`src/rtl/uart_packet_framer_pkg.sv`:
```
// Shared definitions for the UART packet framer: parser states and default
// frame constants.
package uart_packet_framer_pkg;

  typedef enum logic [1:0] {
    ST_WAIT_MAGIC = 2'd0,
    ST_LEN_HI     = 2'd1,
    ST_LEN_LO     = 2'd2,
    ST_PAYLOAD    = 2'd3
  } state_e;

  localparam logic [7:0] DEFAULT_MAGIC   = 8'h51;
  localparam int         DEFAULT_MAX_LEN = 1024;

endpackage

```
`src/rtl/uart_packet_framer_packet_output_reg.sv`:
```
// One-entry holding register between the header parser and a ready/valid sink.
// A load that finds the entry full and not draining is refused and flagged.
module packet_output_reg (
  input  logic       clock,
  input  logic       clear,
  input  logic       load,
  input  logic [7:0] load_data,
  input  logic       load_last,
  input  logic       ready,
  output logic       valid,
  output logic [7:0] data,
  output logic       last,
  output logic       drop
);

  logic valid_reg;
  logic last_reg;
  logic [7:0] data_reg;
  logic can_load;

  // The entry can take a new byte when empty or when it is emptying this cycle.
  assign can_load = !valid_reg || ready;
  assign drop     = load && !can_load;

  always_ff @(posedge clock or negedge clear) begin
    if (!clear) begin
      valid_reg <= 1'b0;
      last_reg  <= 1'b0;
      data_reg  <= 8'h00;
    end else if (load && can_load) begin
      valid_reg <= 1'b1;
      last_reg  <= load_last;
      data_reg  <= load_data;
    end else if (valid_reg && ready) begin
      valid_reg <= 1'b0;
      last_reg  <= 1'b0;
    end
  end

  assign valid = valid_reg;
  assign data  = data_reg;
  assign last  = last_reg;

endmodule

```
`src/rtl/uart_packet_framer.sv`:
```
// Parses MAGIC / LEN_HI / LEN_LO / payload frames from a byte stream and
// forwards payload bytes through a one-entry output register.
module uart_packet_framer
  import uart_packet_framer_pkg::*;
#(
  parameter logic [7:0] MAGIC   = DEFAULT_MAGIC,
  parameter int         MAX_LEN = DEFAULT_MAX_LEN
) (
  input  logic       clock,
  input  logic       clear,
  input  logic       uart_valid,
  input  logic [7:0] uart_data,
  input  logic       ready,
  output logic       valid,
  output logic [7:0] data,
  output logic       last,
  output logic       overflow,
  output logic       length_error
);

  // Lengths above 16 bits cannot occur on the wire, so clamp the limit.
  localparam int         MAX_CLAMP = (MAX_LEN > 65535) ? 65535 : MAX_LEN;
  localparam logic [15:0] MAX_LEN_W = 16'(MAX_CLAMP);

  state_e      state_reg;
  logic [15:8] length_reg;
  logic [15:0] remaining_reg;
  logic        overflow_reg;
  logic        length_error_reg;

  logic [15:0] full_len;
  logic        load;
  logic        load_last;
  logic        drop;

  assign full_len  = {length_reg, uart_data};
  assign load      = uart_valid && (state_reg == ST_PAYLOAD);
  assign load_last = (remaining_reg == 16'd1);

  always_ff @(posedge clock or negedge clear) begin
    if (!clear) begin
      state_reg        <= ST_WAIT_MAGIC;
      length_reg       <= 8'h00;
      remaining_reg    <= 16'd0;
      overflow_reg     <= 1'b0;
      length_error_reg <= 1'b0;
    end else begin
      length_error_reg <= 1'b0;
      if (drop) overflow_reg <= 1'b1;
      if (uart_valid) begin
        case (state_reg)
          ST_WAIT_MAGIC: begin
            if (uart_data == MAGIC) state_reg <= ST_LEN_HI;
          end
          ST_LEN_HI: begin
            length_reg <= uart_data;
            state_reg  <= ST_LEN_LO;
          end
          ST_LEN_LO: begin
            if (full_len == 16'd0) begin
              state_reg <= ST_WAIT_MAGIC;
            end else if (full_len > MAX_LEN_W) begin
              length_error_reg <= 1'b1;
              state_reg        <= ST_WAIT_MAGIC;
            end else begin
              remaining_reg <= full_len;
              state_reg     <= ST_PAYLOAD;
            end
          end
          default: begin
            // Payload bytes count down even when dropped, keeping frame sync.
            if (remaining_reg != 16'd0) remaining_reg <= remaining_reg - 16'd1;
            if (remaining_reg <= 16'd1) state_reg <= ST_WAIT_MAGIC;
          end
        endcase
      end
    end
  end

  packet_output_reg u_output_reg (
    .clock     (clock),
    .clear     (clear),
    .load      (load),
    .load_data (uart_data),
    .load_last (load_last),
    .ready     (ready),
    .valid     (valid),
    .data      (data),
    .last      (last),
    .drop      (drop)
  );

  assign overflow     = overflow_reg;
  assign length_error = length_error_reg;

endmodule

```
`config.mk`:
```
export PLATFORM = asap7
export DESIGN_NAME = uart_packet_framer
export DESIGN_NICKNAME = d
export VERILOG_FILES = /design/src/rtl/uart_packet_framer_pkg.sv /design/src/rtl/uart_packet_framer_packet_output_reg.sv /design/src/rtl/uart_packet_framer.sv
export SDC_FILE = /design/constraint.sdc
export NUM_CORES = 1
export LEC_CHECK = 0
export BUFFER_PORTS_ARGS = -buffer_cell BUFx2_ASAP7_75t_R
export CORE_MARGIN = 0.5
export CORE_UTILIZATION = 45
export CORNER = WC
export CTS_CLUSTER_SIZE = 40
export DETAILED_ROUTE_END_ITERATION = 12
export PLACE_DENSITY = 0.64
export SLEW_MARGIN = 40
export SYNTH_ARGS = -nofsm -noshare
export SYNTH_HDL_FRONTEND = slang
export SYNTH_SLANG_ARGS = --single-unit
```
`constraint.sdc`:
```
# times in ps, capacitances in fF
create_clock -name clock -period 440 [get_ports clock]
set_input_delay 66 -clock clock [delete_from_list [all_inputs] [get_ports clock]]
set_output_delay 66 -clock clock [all_outputs]
set_load 0.5 [all_outputs]
```
# Word-level counts from Yosys, hierarchy flattened
# Index checks and enable logic that the tools add are counted.
# op_classes
n_bitwise,1
n_div,0
n_eq_ne,8
mul,0
shifts,0
addsub,1
n_lt_le_gt_ge,2
n_mux,16
n_reduce_logical,17
# ops
operator,count
two-way mux 16 bit,3
case mux 16 bit (2 select lines),1
"== test 16 x 1 -> 1 bit, second input constant",1
"greater-than comparator 16 x 11 -> 1 bit, second input constant",1
"<= comparator 16 x 1 -> 1 bit, second input constant",1
logical NOT 16 bit,1
nonzero test 16 bit,1
"subtractor 16 x 1 -> 16 bit, second input constant",1
"== test 8 x 7 -> 1 bit, second input constant",1
two-way mux 2 bit,4
two-way mux 1 bit,7
"inequality test 2 bit, second input constant",3
case mux 2 bit (3 select lines),1
AND reduction 5 bit,1
"== test 2 bit, second input constant",2
logical AND 1 bit,4
nonzero test 2 bit,2
nonzero test 4 bit,1
AND reduction 3 bit,1
"== test 2 x 1 -> 1 bit, second input constant",1
logical NOT 1 bit,2
logical NOT 2 bit,1
AND reduction 2 bit,1
OR reduction 2 bit,1
other kinds (2),2
# word_totals
register_bits,38
mem_bits_ro,0
out_inout_bits,12
ram_bits,0
latchBits,0
n_memories,0
in_bits,12

# Depth between registers and ports, before layout
# Gate-level depths: netlist of run 1.
# depth
depth_word,5
mapped_depth,7
mapped_depth_nobuf,5

# Cells and area by module
# Synthesis of run 1 repeated with hierarchy kept, for this count alone.
# hier_totals
cells_unflattened,259
area_unflattened_um2,36.100
# modules_own_cells
module,area_each_um2,cells_each,n_inst
uart_packet_framer,29.189,213,1
packet_output_reg,6.911,46,1

# Worst setup path after synthesis of run 1
# OpenSTA, ideal clock, no wires.
# synth_path
path_type,input to register
from,input uart_data[1]
to,register remaining_reg[9]
cell_stages,6
path_slack_ps,-19.7
required_time_ps,405.8
setup_ps,34.2
arrival_ps,425.5
n_path_buf,1
path_cell_list,OR5x1 -> OR5x1 -> OR4x1 -> NAND3x2 -> BUFx12f -> AO22x2
# synth_via
elab_chain_cells,3
# synth_lines
item,line_no,source
"start, declared",uart_packet_framer.sv:12,"input logic [7:0] uart_data,"
greater-than comparator 16 x 11 -> 1 bit / logical NOT 16 bit (equally long branches),"uart_packet_framer.sv:62, uart_packet_framer.sv:60",
inequality test 2 bit (no line),n/a,
AND reduction 5 bit (no line) *,n/a,
"end signal, assigned",uart_packet_framer.sv:66,remaining_reg <= full_len;
"end signal, assigned",uart_packet_framer.sv:72,if (remaining_reg != 16'd0) remaining_reg <= remaining_reg - 16'd1;
"end, declared",uart_packet_framer.sv:27,logic [15:0] remaining_reg;
# Every way passes the cells marked *; elsewhere a longest branch is shown, timed or not.
# A chain may end at the register's enable or synchronous reset.

# Worst setup path after layout of run 1
# layout_path
from,register length_reg[9] (netlist bit)
to,register remaining_reg[0]
# layout_via
elab_chain_cells,3
# layout_lines
item,line_no,source
"start, declared",uart_packet_framer.sv:26,logic [15:8] length_reg;
"start signal, assigned",uart_packet_framer.sv:56,length_reg <= uart_data;
greater-than comparator 16 x 11 -> 1 bit / logical NOT 16 bit (equally long branches),"uart_packet_framer.sv:62, uart_packet_framer.sv:60",
inequality test 2 bit (no line),n/a,
AND reduction 5 bit (no line) *,n/a,
# Marked as above.

==> flow_metrics.env, run 1 <==
export IMPL_maxSlewViolCount=0
export IMPL_grt_pass1_vias=2357
export IMPL_netlist_area_sq_um=33.1
export IMPL_grt_usage_pct=10.0
export IMPL_whs_ps=12.3
export IMPL_async_flop_share_pct=100
export IMPL_dr_pass1_iters=2
export IMPL_use_m4_pct=2.12
export IMPL_leakagePower_nw=383
export IMPL_hold_viol=0
export IMPL_setup_viol_count_final=0
export IMPL_core_rowCount=31
export IMPL_p_total_w=0.000419
export IMPL_grt_busiest_layer="M2"
export IMPL_peakVddDrop_v=0.00235
export IMPL_largest_reg_flops=16
export IMPL_fin_crit_ps=430
export IMPL_layout_nets=347
export IMPL_m3_usage_pct=20.0
export IMPL_clock_sinks=38
export IMPL_hpwl_microns=506
export IMPL_synth_distinct_cells=34
export IMPL_gp_congestion=0.544
export IMPL_fin_skew_ps=11.2
export IMPL_grt_max_degree=39
export IMPL_overflow=0
export IMPL_hold_class="in2async"
export IMPL_clockBufferDepth=2
export IMPL_core_area_sq_um=71.4
export IMPL_outcome="finished, final reports clean"
export IMPL_dieWidth_microns=9.57
export IMPL_grt_pass1_wl_microns=1130
export IMPL_avgSynthCellArea_sq_um=0.141
export IMPL_grtUsagem2_pct=24.3
export IMPL_netlist_instances=235
export IMPL_worstSetupPathType="reg2reg"
export IMPL_drc=0
export IMPL_die_height_microns=9.57
export IMPL_antenna_cells=0
export IMPL_path_cells="NAND2x1 -> OR5x1 -> OR4x1 -> NAND3x2 -> AO221x2"
export IMPL_synth_warnings=1
export IMPL_fmax_mhz=2330
export IMPL_cts_clk_slew_worst_paths_ps=56
export IMPL_cp_arrival_ps=489
export IMPL_ys_flop_type="DFFASRHQNx1"
export IMPL_vias_per_cell=6.44
export IMPL_drt_wl_total_microns=678
export IMPL_cpMaxStageDelayCell="DFFASRHQNx1"
export IMPL_drtAntennaViolNets=0
export IMPL_die_area_sq_um=91.7
export IMPL_drive_gt1_share_pct=31.3
export IMPL_cts_made_buffers=5
export IMPL_root_buffer="BUFx2"
export IMPL_area_delta_synth_final_pct=25.1
export IMPL_power_density_mw_per_mm2=10100
export IMPL_fin_crit_sh_pct=97.7
export IMPL_slew_headroom_pct=54.3
export IMPL_vias=2562
export IMPL_start_util_pct=46.3
export IMPL_synth_seq_cells=38
export IMPL_worstPathRequired_ps=499
export IMPL_wire_per_inst_microns=1.70
export IMPL_dp_cells=385
export IMPL_tightest_slew_ps=146
export IMPL_pin_count=24
export IMPL_cap_violations=0
export IMPL_critPathMaxStageDelay_ps=103
export IMPL_cts_max_level=2
export IMPL_drt_iter0_drc=47
export IMPL_place_area_sq_um=40.2
export IMPL_crit_path_start_kind="flop"
export IMPL_crit_path_end_kind="flop"
export IMPL_ys_seq_area_share_pct=43.5
export IMPL_port_buffers=23
export IMPL_finalNonFillerCells=398
export IMPL_crit_fanout=8
export IMPL_cts_tree="built"
export IMPL_rsz0062_at_grt="yes"
export IMPL_insertion_delay_ps=84
export IMPL_fin_area_sq_um=41.4
area by class of cell:
| cell class | count | area, sq um |
|---|---|---|
| clock buffers | 5 | 0.365 |
| clock inverters | 3 | 0.248 |
| fillers | 398 | 30.0 |
| inverters | 27 | 1.18 |
| multi-input cells | 155 | 16.2 |
| flip-flops and latches | 38 | 14.4 |
| well taps | 62 | 1.81 |
| tie cells | 38 | 1.66 |
| repair buffers | 70 | 5.55 |
worst max-delay path: cells and delay by family (launching register included):
family / cells / cell delay, ps
compound gates: 1 / 51
flops: 1 / 103
simple gates: 4 / 252
layout by cell type, fill, tap and decap left out, types with 3 or more instances in the layout:
cell / synthesis / final
INVx1: 27 / 27
AO21x1: 30 / 30
OA21x2: 7 / 7
BUFx2: 12 / 66
DFFASRHQNx1: 38 / 38
OR3x1: 3 / 3
OAI21x1: 4 / 4
AOI22x1: 7 / 7
AND4x1: 6 / 6
AO22x2: 3 / 3
OR2x2: 4 / 4
AND5x1: 4 / 4
AOI21x1: 9 / 9
AO32x1: 5 / 5
AND2x2: 7 / 7
TIEHIx1: 1 / 38
NAND3x1: 3 / 3
BUFx3: 0 / 5
BUFx6f: 1 / 3
NOR2x1: 23 / 23
AND3x1: 10 / 10
NAND2x1: 14 / 14
synthesized netlist by cell type, drive strengths merged, types with 3 or more instances:
cell type	number	area share, %
BUF	14	3.9
AND4	7	2.2
AO21	31	8.2
NAND2	14	3.7
AO22	4	1.7
OAI21	4	1.4
INV	27	3.6
OR3	3	0.79
AND2	7	1.9
AOI22	7	3.1
NOR2	23	6.1
AOI21	9	3.2
OR2	4	1.1
AND5	4	1.4
NAND3	4	2.3
AND3	10	2.6
OA21	7	2.2
AO32	5	1.8
DFFASRHQN	38	44
layer usage:
layer  wire (microns)  share of wire [%]
M2                260                 38
M3                342                 50
M4                 57                8.4
M5                 17                2.5
M6                  0                  0
M7                  0                  0
final timing paths:
path,to,from,cells past startpoint,slack [ps]
worst max-delay path,remaining_reg[0],length_reg[9],5,10
worst min-delay path,u_output_reg.data[5],clear,3,12
worst max register to register,remaining_reg[0],length_reg[9],5,10
worst min register to register,overflow,overflow,1,79
max in group asynchronous,remaining_reg[9],clear,4,351
min in group clock,u_output_reg.valid,ready,3,13
where the power goes:
group          leakage (nW)  internal, W  switching, W
combinational           281     0.000112      0.000109
sequential             93.1     0.000132     0.0000240
clock                  8.60    0.0000120     0.0000288
through the flow:
stage	setup TNS [ps]	util (%)	setup slack (ps)
3_3_place_gp	-555	56.2	-46.4
2_1_floorplan	-30.5	-	-9.82
5_1_grt	-3.28	58.0	-1.94
6_report	0	58.0	10.1
3_5_place_dp	-649	56.2	-52.6
4_1_cts	0	57.1	7.06
kinds of logic (layout without fill, tap and decap cells):
kind of cell           after synthesis  after routing  share of synthesized area [%]
flip-flops                          38             38                           43.5
AO/OA/AOI/OAI                       75             75                           25.5
buffers and inverters               41            105                           7.45
AND/OR/NAND/NOR                     80             80                           23.4
other                                1             38                          0.132
timing repair:
action | 4_1_cts | 5_1_grt
gates resized for setup | 1 | 1
setup buffers | 0 | 1
pin swaps | 0 | 3
setup endpoints to repair | 1 | 7
endpoints found under the hold margin | 0 | 9
hold buffers | 0 | 2
Note: power is estimated with default switching activity, not from simulation.
==> inputs of run 2 (changes only) <==
--- a/config.mk
+++ b/config.mk
@@ -9,6 +9,7 @@
 export CORE_MARGIN = 0.5
 export CORE_UTILIZATION = 45
 export CORNER = WC
+export CTS_BUF_LIST = BUFx8_ASAP7_75t_R
 export CTS_CLUSTER_SIZE = 40
 export DETAILED_ROUTE_END_ITERATION = 12
 export PLACE_DENSITY = 0.64
==> flow_metrics.env, run 2 (synthesized netlist as in run 1, its figures left out) <==
export IMPL_pwr_share_comb_pct=50.2
export IMPL_layout_commonest_cell="BUFx2"
export IMPL_route_m4_wl_microns=53
export IMPL_place_area_sq_um=40.2
export IMPL_rsz0062_at_grt="no"
export IMPL_gp_congestion=0.544
export IMPL_wire_per_inst_microns=1.71
export IMPL_core_rowCount=31
export IMPL_switching_share_pct=37.0
export IMPL_maxSlewViolCount=0
export IMPL_cts_made_buffers=5
export IMPL_fmax_mhz=2340
export IMPL_area_delta_synth_final_pct=26.2
export IMPL_reg2reg_to="remaining_reg[0]"
export IMPL_cp_arrival_ps=468
export IMPL_layout_nets=345
export IMPL_critPathMaxStageDelay_ps=98
export IMPL_antenna_cells=0
export IMPL_cts_clk_slew_worst_paths_ps=23
export IMPL_cts_max_level=2
export IMPL_clockBufferDepth=2
export IMPL_fin_skew_ps=3.89
export IMPL_tightest_slew_ps=145
export IMPL_slew_headroom_pct=54.5
export IMPL_final_cell_mix="60 x BUFx2, 38 x DFFASRHQNx1, 38 x TIEHIx1"
export IMPL_vias_per_cell=6.52
export IMPL_cts_tree="built"
export IMPL_drt_wl_total_microns=677
export IMPL_setup_tns_ps=0
export IMPL_wl_m2_microns=267
export IMPL_peakVddDrop_v=0.00242
export IMPL_root_buffer="BUFx8"
export IMPL_overflow=0
export IMPL_dieWidth_microns=9.57
export IMPL_clock_sinks=38
export IMPL_fin_crit_sh_pct=97.3
export IMPL_grt_max_degree=39
export IMPL_finalNonFillerCells=396
export IMPL_core_area_sq_um=71.4
export IMPL_crit_fanout=8
export IMPL_p_int_w=0.000278
export IMPL_cpMaxStageDelayCell="OR5x1"
export IMPL_worstSetupPathType="reg2reg"
export IMPL_insertion_delay_ps=68
export IMPL_drt_iter0_drc=56
export IMPL_ff2ff_setup_slack_ps=12
export IMPL_p_sw_w=0.000163
export IMPL_final_util_pct=58.5
export IMPL_hold_viol=0
export IMPL_worstPathRequired_ps=480
export IMPL_start_util_pct=46.3
export IMPL_largest_reg_flops=16
export IMPL_crit_cells=5
export IMPL_crit_path_end_kind="flop"
export IMPL_leakagePower_nw=391
export IMPL_reg2regPathDepth=5
export IMPL_port_buffers=23
export IMPL_grt_usage_pct=9.99
export IMPL_grt_pass1_wl_microns=1130
export IMPL_drive_gt1_share_pct=30.8
export IMPL_pwr_share_seq_pct=35.6
export IMPL_die_area_sq_um=91.7
export IMPL_hpwl_microns=506
export IMPL_dr_pass1_iters=2
export IMPL_crit_path_start_kind="flop"
export IMPL_hold_class="in2async"
export IMPL_drtAntennaViolNets=0
export IMPL_path_delay_family="simple AND/OR/NAND/NOR gates"
export IMPL_grt_pass1_vias=2372
export IMPL_outcome="finished, final reports clean"
export IMPL_die_height_microns=9.57
export IMPL_path_cells="NAND2x1 -> OR5x1 -> OR4x1 -> NAND3x2 -> AO221x2"
export IMPL_p_clk_share_pct=14.2
export IMPL_dp_cells=385
export IMPL_fin_area_sq_um=41.7
export IMPL_m3_length_microns=339
export IMPL_drc=0
export IMPL_setup_viol_count_final=0
export IMPL_crit_buf_inv=0
export IMPL_vias=2583
export IMPL_pin_count=24
export IMPL_power_density_mw_per_mm2=10600
export IMPL_fin_crit_ps=428
export IMPL_cap_violations=0
export IMPL_reg2reg_from="length_reg[9]"
run 2: changes by cell type in the layout (fill, tap and decap cells not counted):
cell,previous run,this run
BUFx3,5,4
BUFx8,0,5
BUFx2,66,60
run 2: final cells by class:
class	count	area, sq um
Clock buffer	5	0.875
Tie cell	38	1.66
Sequential cell	38	14.4
Clock inverter	3	0.248
Timing Repair Buffer	68	5.39
Tap cell	62	1.81
Inverter	27	1.18
Multi-Input combinational cell	155	16.2
Fill cell	400	29.7
run 2: worst max-delay path by stage:
stage             startpoint           endpoint  slack (ps)
3_5_place_dp    uart_data[7]  remaining_reg[15]         -53
4_1_cts        length_reg[9]  remaining_reg[15]           5
5_1_grt        length_reg[9]   remaining_reg[0]         0.6
2_1_floorplan   uart_data[7]   remaining_reg[9]         -10
6_report       length_reg[9]   remaining_reg[0]          12
3_3_place_gp    uart_data[7]  remaining_reg[15]         -46
run 2: stage by stage:
stage | total power [W] | hold slack [ps] | worst slack, ps
6_report | 0.000441 | 14.5 | 11.8
5_1_grt | 0.000458 | 12.6 | 0.576
4_1_cts | 0.000440 | 25.9 | 5.31
3_5_place_dp | 0.000378 | 81.6 | -52.6
3_3_place_gp | 0.000376 | 80.9 | -46.4
2_1_floorplan | 0.000321 | 37.8 | -9.82
run 2: layer usage:
layer	part of all wire [%]	GRT usage [%]	up-vias
M7	0	0	-
M6	0	0	0
M5	2.4	2.20	0
M4	7.8	2.25	22
M3	50	20.1	140
M2	39	24.2	1442
M1	-	-	979
run 2: power groups by stage:
stage	clock (W)	combinational, W	sequential, W
2_1_floorplan	0	0.000157	0.000164
3_3_place_gp	0	0.000218	0.000159
3_5_place_dp	0	0.000219	0.000158
4_1_cts	0.0000636	0.000220	0.000157
5_1_grt	0.0000657	0.000233	0.000159
6_report	0.0000627	0.000221	0.000157
run 2: timing repair:
item	4_1_cts	5_1_grt
resized for setup	0	1
hold buffers	0	1
setup buffers	0	0
endpoints found under the setup margin	0	5
hold endpoints to repair	0	9
==> inputs of run 3 (changes only) <==
--- a/config.mk
+++ b/config.mk
@@ -5,6 +5,7 @@
 export SDC_FILE = /design/constraint.sdc
 export NUM_CORES = 1
 export LEC_CHECK = 0
+export ABC_AREA = 1
 export BUFFER_PORTS_ARGS = -buffer_cell BUFx2_ASAP7_75t_R
 export CORE_MARGIN = 0.5
 export CORE_UTILIZATION = 45
@@ -12,7 +13,7 @@
 export CTS_BUF_LIST = BUFx8_ASAP7_75t_R
 export CTS_CLUSTER_SIZE = 40
 export DETAILED_ROUTE_END_ITERATION = 12
-export PLACE_DENSITY = 0.64
+export PLACE_DENSITY = 0.63
 export SLEW_MARGIN = 40
 export SYNTH_ARGS = -nofsm -noshare
 export SYNTH_HDL_FRONTEND = slang
==> flow_metrics.env, run 3 <==
export IMPL_outcome="finished, final reports clean"
export IMPL_core_area_sq_um=80.8
export IMPL_grt_usage_pct=9.00
export IMPL_cap_violations=0
export IMPL_drt_wl_total_microns=689
export IMPL_reg2regPathDepth=8
export IMPL_area_delta_synth_final_pct=22.9
export IMPL_vias_per_cell=5.84
export IMPL_cts_made_buffers=5
export IMPL_vias=2630
export IMPL_die_area_sq_um=103
export IMPL_yosysTopAreaCellShare_pct=38.4
export IMPL_async_flop_share_pct=100
export IMPL_fin_crit_ps=427
export IMPL_ff2ff_setup_slack_ps=13
export IMPL_final_util_pct=57.1
export IMPL_whs_ps=15.4
export IMPL_drt_iter0_drc=24
export IMPL_setup_viol_count_final=0
export IMPL_clock_sinks=38
export IMPL_ys_seq_area_share_pct=38.4
export IMPL_crit_fanout=5
export IMPL_p_sw_w=0.000217
export IMPL_fin_skew_ps=3.83
export IMPL_largest_reg_flops=16
export IMPL_insertion_delay_ps=68
export IMPL_p_int_w=0.000313
export IMPL_maxSlewViolCount=0
export IMPL_fin_crit_sh_pct=97.0
export IMPL_yosysTopAreaCell="DFFASRHQNx1"
export IMPL_p_clk_share_pct=12.2
export IMPL_overflow=0
export IMPL_pin_count=24
export IMPL_leakagePower_nw=427
export IMPL_pwr_share_comb_pct=56.6
export IMPL_dr_pass1_iters=4
export IMPL_layout_commonest_cell="BUFx2"
export IMPL_rsz0062_at_grt="yes"
export IMPL_crit_path_end_kind="flop"
export IMPL_worstSetupPathType="reg2reg"
export IMPL_ys_flop_type="DFFASRHQNx1"
export IMPL_fmax_mhz=2340
export IMPL_grt_pass1_wl_microns=1140
export IMPL_hold_viol=0
export IMPL_cts_clk_slew_worst_paths_ps=22
export IMPL_cts_tree="built"
export IMPL_hpwl_microns=540
export IMPL_crit_path_start_kind="flop"
export IMPL_die_height_microns=10.1
export IMPL_drtAntennaViolNets=0
export IMPL_layout_nets=396
export IMPL_synth_warnings=1
export IMPL_power_density_mw_per_mm2=11500
export IMPL_yosysMostFrequentCell="NOR2x1"
export IMPL_tightest_slew_ps=125
export IMPL_final_cell_mix="55 x BUFx2, 41 x NOR2x1, 40 x INVx1"
export IMPL_peakVddDrop_v=0.00322
export IMPL_pwr_share_seq_pct=31.2
export IMPL_slew_headroom_pct=61.0
export IMPL_synth_distinct_cells=27
export IMPL_fill_cells=472
export IMPL_netlist_area_sq_um=37.5
export IMPL_avgSynthCellArea_sq_um=0.131
export IMPL_drive_gt1_share_pct=29.2
export IMPL_switching_share_pct=40.9
export IMPL_grt_pass1_vias=2456
export IMPL_netlist_instances=286
export IMPL_port_buffers=23
export IMPL_hold_class="in2async"
export IMPL_yosys_top_cells_count="41 x NOR2x1, 40 x INVx1, 38 x DFFASRHQNx1"
export IMPL_drc=0
export IMPL_cts_max_level=2
export IMPL_cp_arrival_ps=465
export IMPL_dieWidth_microns=10.1
export IMPL_antenna_cells=0
export IMPL_root_buffer="BUFx8"
export IMPL_core_rowCount=33
export IMPL_synth_area_leaders="DFFASRHQNx1 38%, NOR2x1 9.6%, AO21x1 7.2%, NAND2x1 7.2%, OAI21x1 6.8%"
export IMPL_grt_max_degree=26
export IMPL_start_util_pct=46.4
export IMPL_synth_seq_cells=38
export IMPL_worstPathRequired_ps=478
export IMPL_wire_per_inst_microns=1.53
export IMPL_clockBufferDepth=2
export IMPL_gp_congestion=0.582
[run 3: cell count changes after synthesis, moves of 5 or more]
cell,change
NOR2x1,+18
OAI21x1,+18
NAND2x1,+17
INVx1,+13
NAND2x2,+12
BUFx2,-8
XOR2x2,+7
AOI22x1,-6
AND4x1,-5
[run 3: cell type report]
cell class                      count  area (sq um)  area share, %
Multi-Input combinational cell    196          20.3           43.9
Clock buffer                        6          1.05           2.28
Timing Repair Buffer               63          4.88           10.6
Clock inverter                      1        0.0729          0.158
Tie cell                           38          1.66           3.60
Inverter                           42          1.88           4.08
Tap cell                           66          1.92           4.17
Sequential cell                    38          14.4           31.2
[run 3: worst max-delay path, stage by stage (launching register included)]
cell and delay, ps:
DFFASRHQNx1 113, NAND2x2 40, NOR2x2 30, BUFx3 41
NAND3x1 51, NOR2x1 31, XOR2x2 54, AOI21x1 15
OAI21x1 21
[run 3: stage by stage]
step | setup WS (ps) | cell area [sq um] | TNS [ps] | std cells | total power, W
3_5_place_dp | 4.72 | 44.1 | 0 | 432 | 0.000460
3_3_place_gp | 7.82 | 44.1 | 0 | 432 | 0.000458
4_1_cts | 3.27 | 45.2 | 0 | 439 | 0.000525
6_report | 13.2 | 46.1 | 0 | 450 | 0.000530
2_1_floorplan | 6.97 | 39.2 | 0 | 323 | 0.000405
5_1_grt | -1.33 | 46.1 | -1.33 | 450 | 0.000553
[run 3: logic make-up after synthesis]
group / after synthesis / share of synthesized area [%]
buf+inv: 51 / 7.57
compound gates: 75 / 20.6
other cells: 1 / 0.117
xor+xnor: 7 / 2.99
simple gates: 114 / 30.3
flops: 38 / 38.4
[run 3: path summary, 6_finish.rpt]
check	start	end
max	remaining_reg[1]	remaining_reg[14]
max reg2reg	remaining_reg[1]	remaining_reg[14]
max in group asynchronous	clear	length_reg[10]
min reg2reg	overflow	overflow
min in group clock	uart_valid	length_error
min	clear	remaining_reg[1]
[run 3: repair_timing]
action                                  in CTS  in global routing
endpoints found under the hold margin        0                  3
setup buffers                                0                  8
endpoints found under the setup margin       0                 13
gates resized for setup                      0                  0
hold buffers                                 0                  1
[run 3: per-layer routing]
layer  routed length, microns  vias to the layer above  GRT usage [%]
M1                          -                     1060              -
M2                        279                     1463           21.2
M3                        358                       87           18.6
M4                         37                       20           2.11
M5                         13                        0           1.73
M6                          0                        0              0
M7                          0                        -              0
[run 3: power groups by stage]
stage | sequential, W | combinational (W) | clock, W
floorplan | 0.000165 | 0.000240 | 0
global placement | 0.000167 | 0.000291 | 0
detailed placement | 0.000168 | 0.000292 | 0
CTS | 0.000166 | 0.000293 | 0.0000657
global route | 0.000168 | 0.000316 | 0.0000682
finish | 0.000165 | 0.000300 | 0.0000648
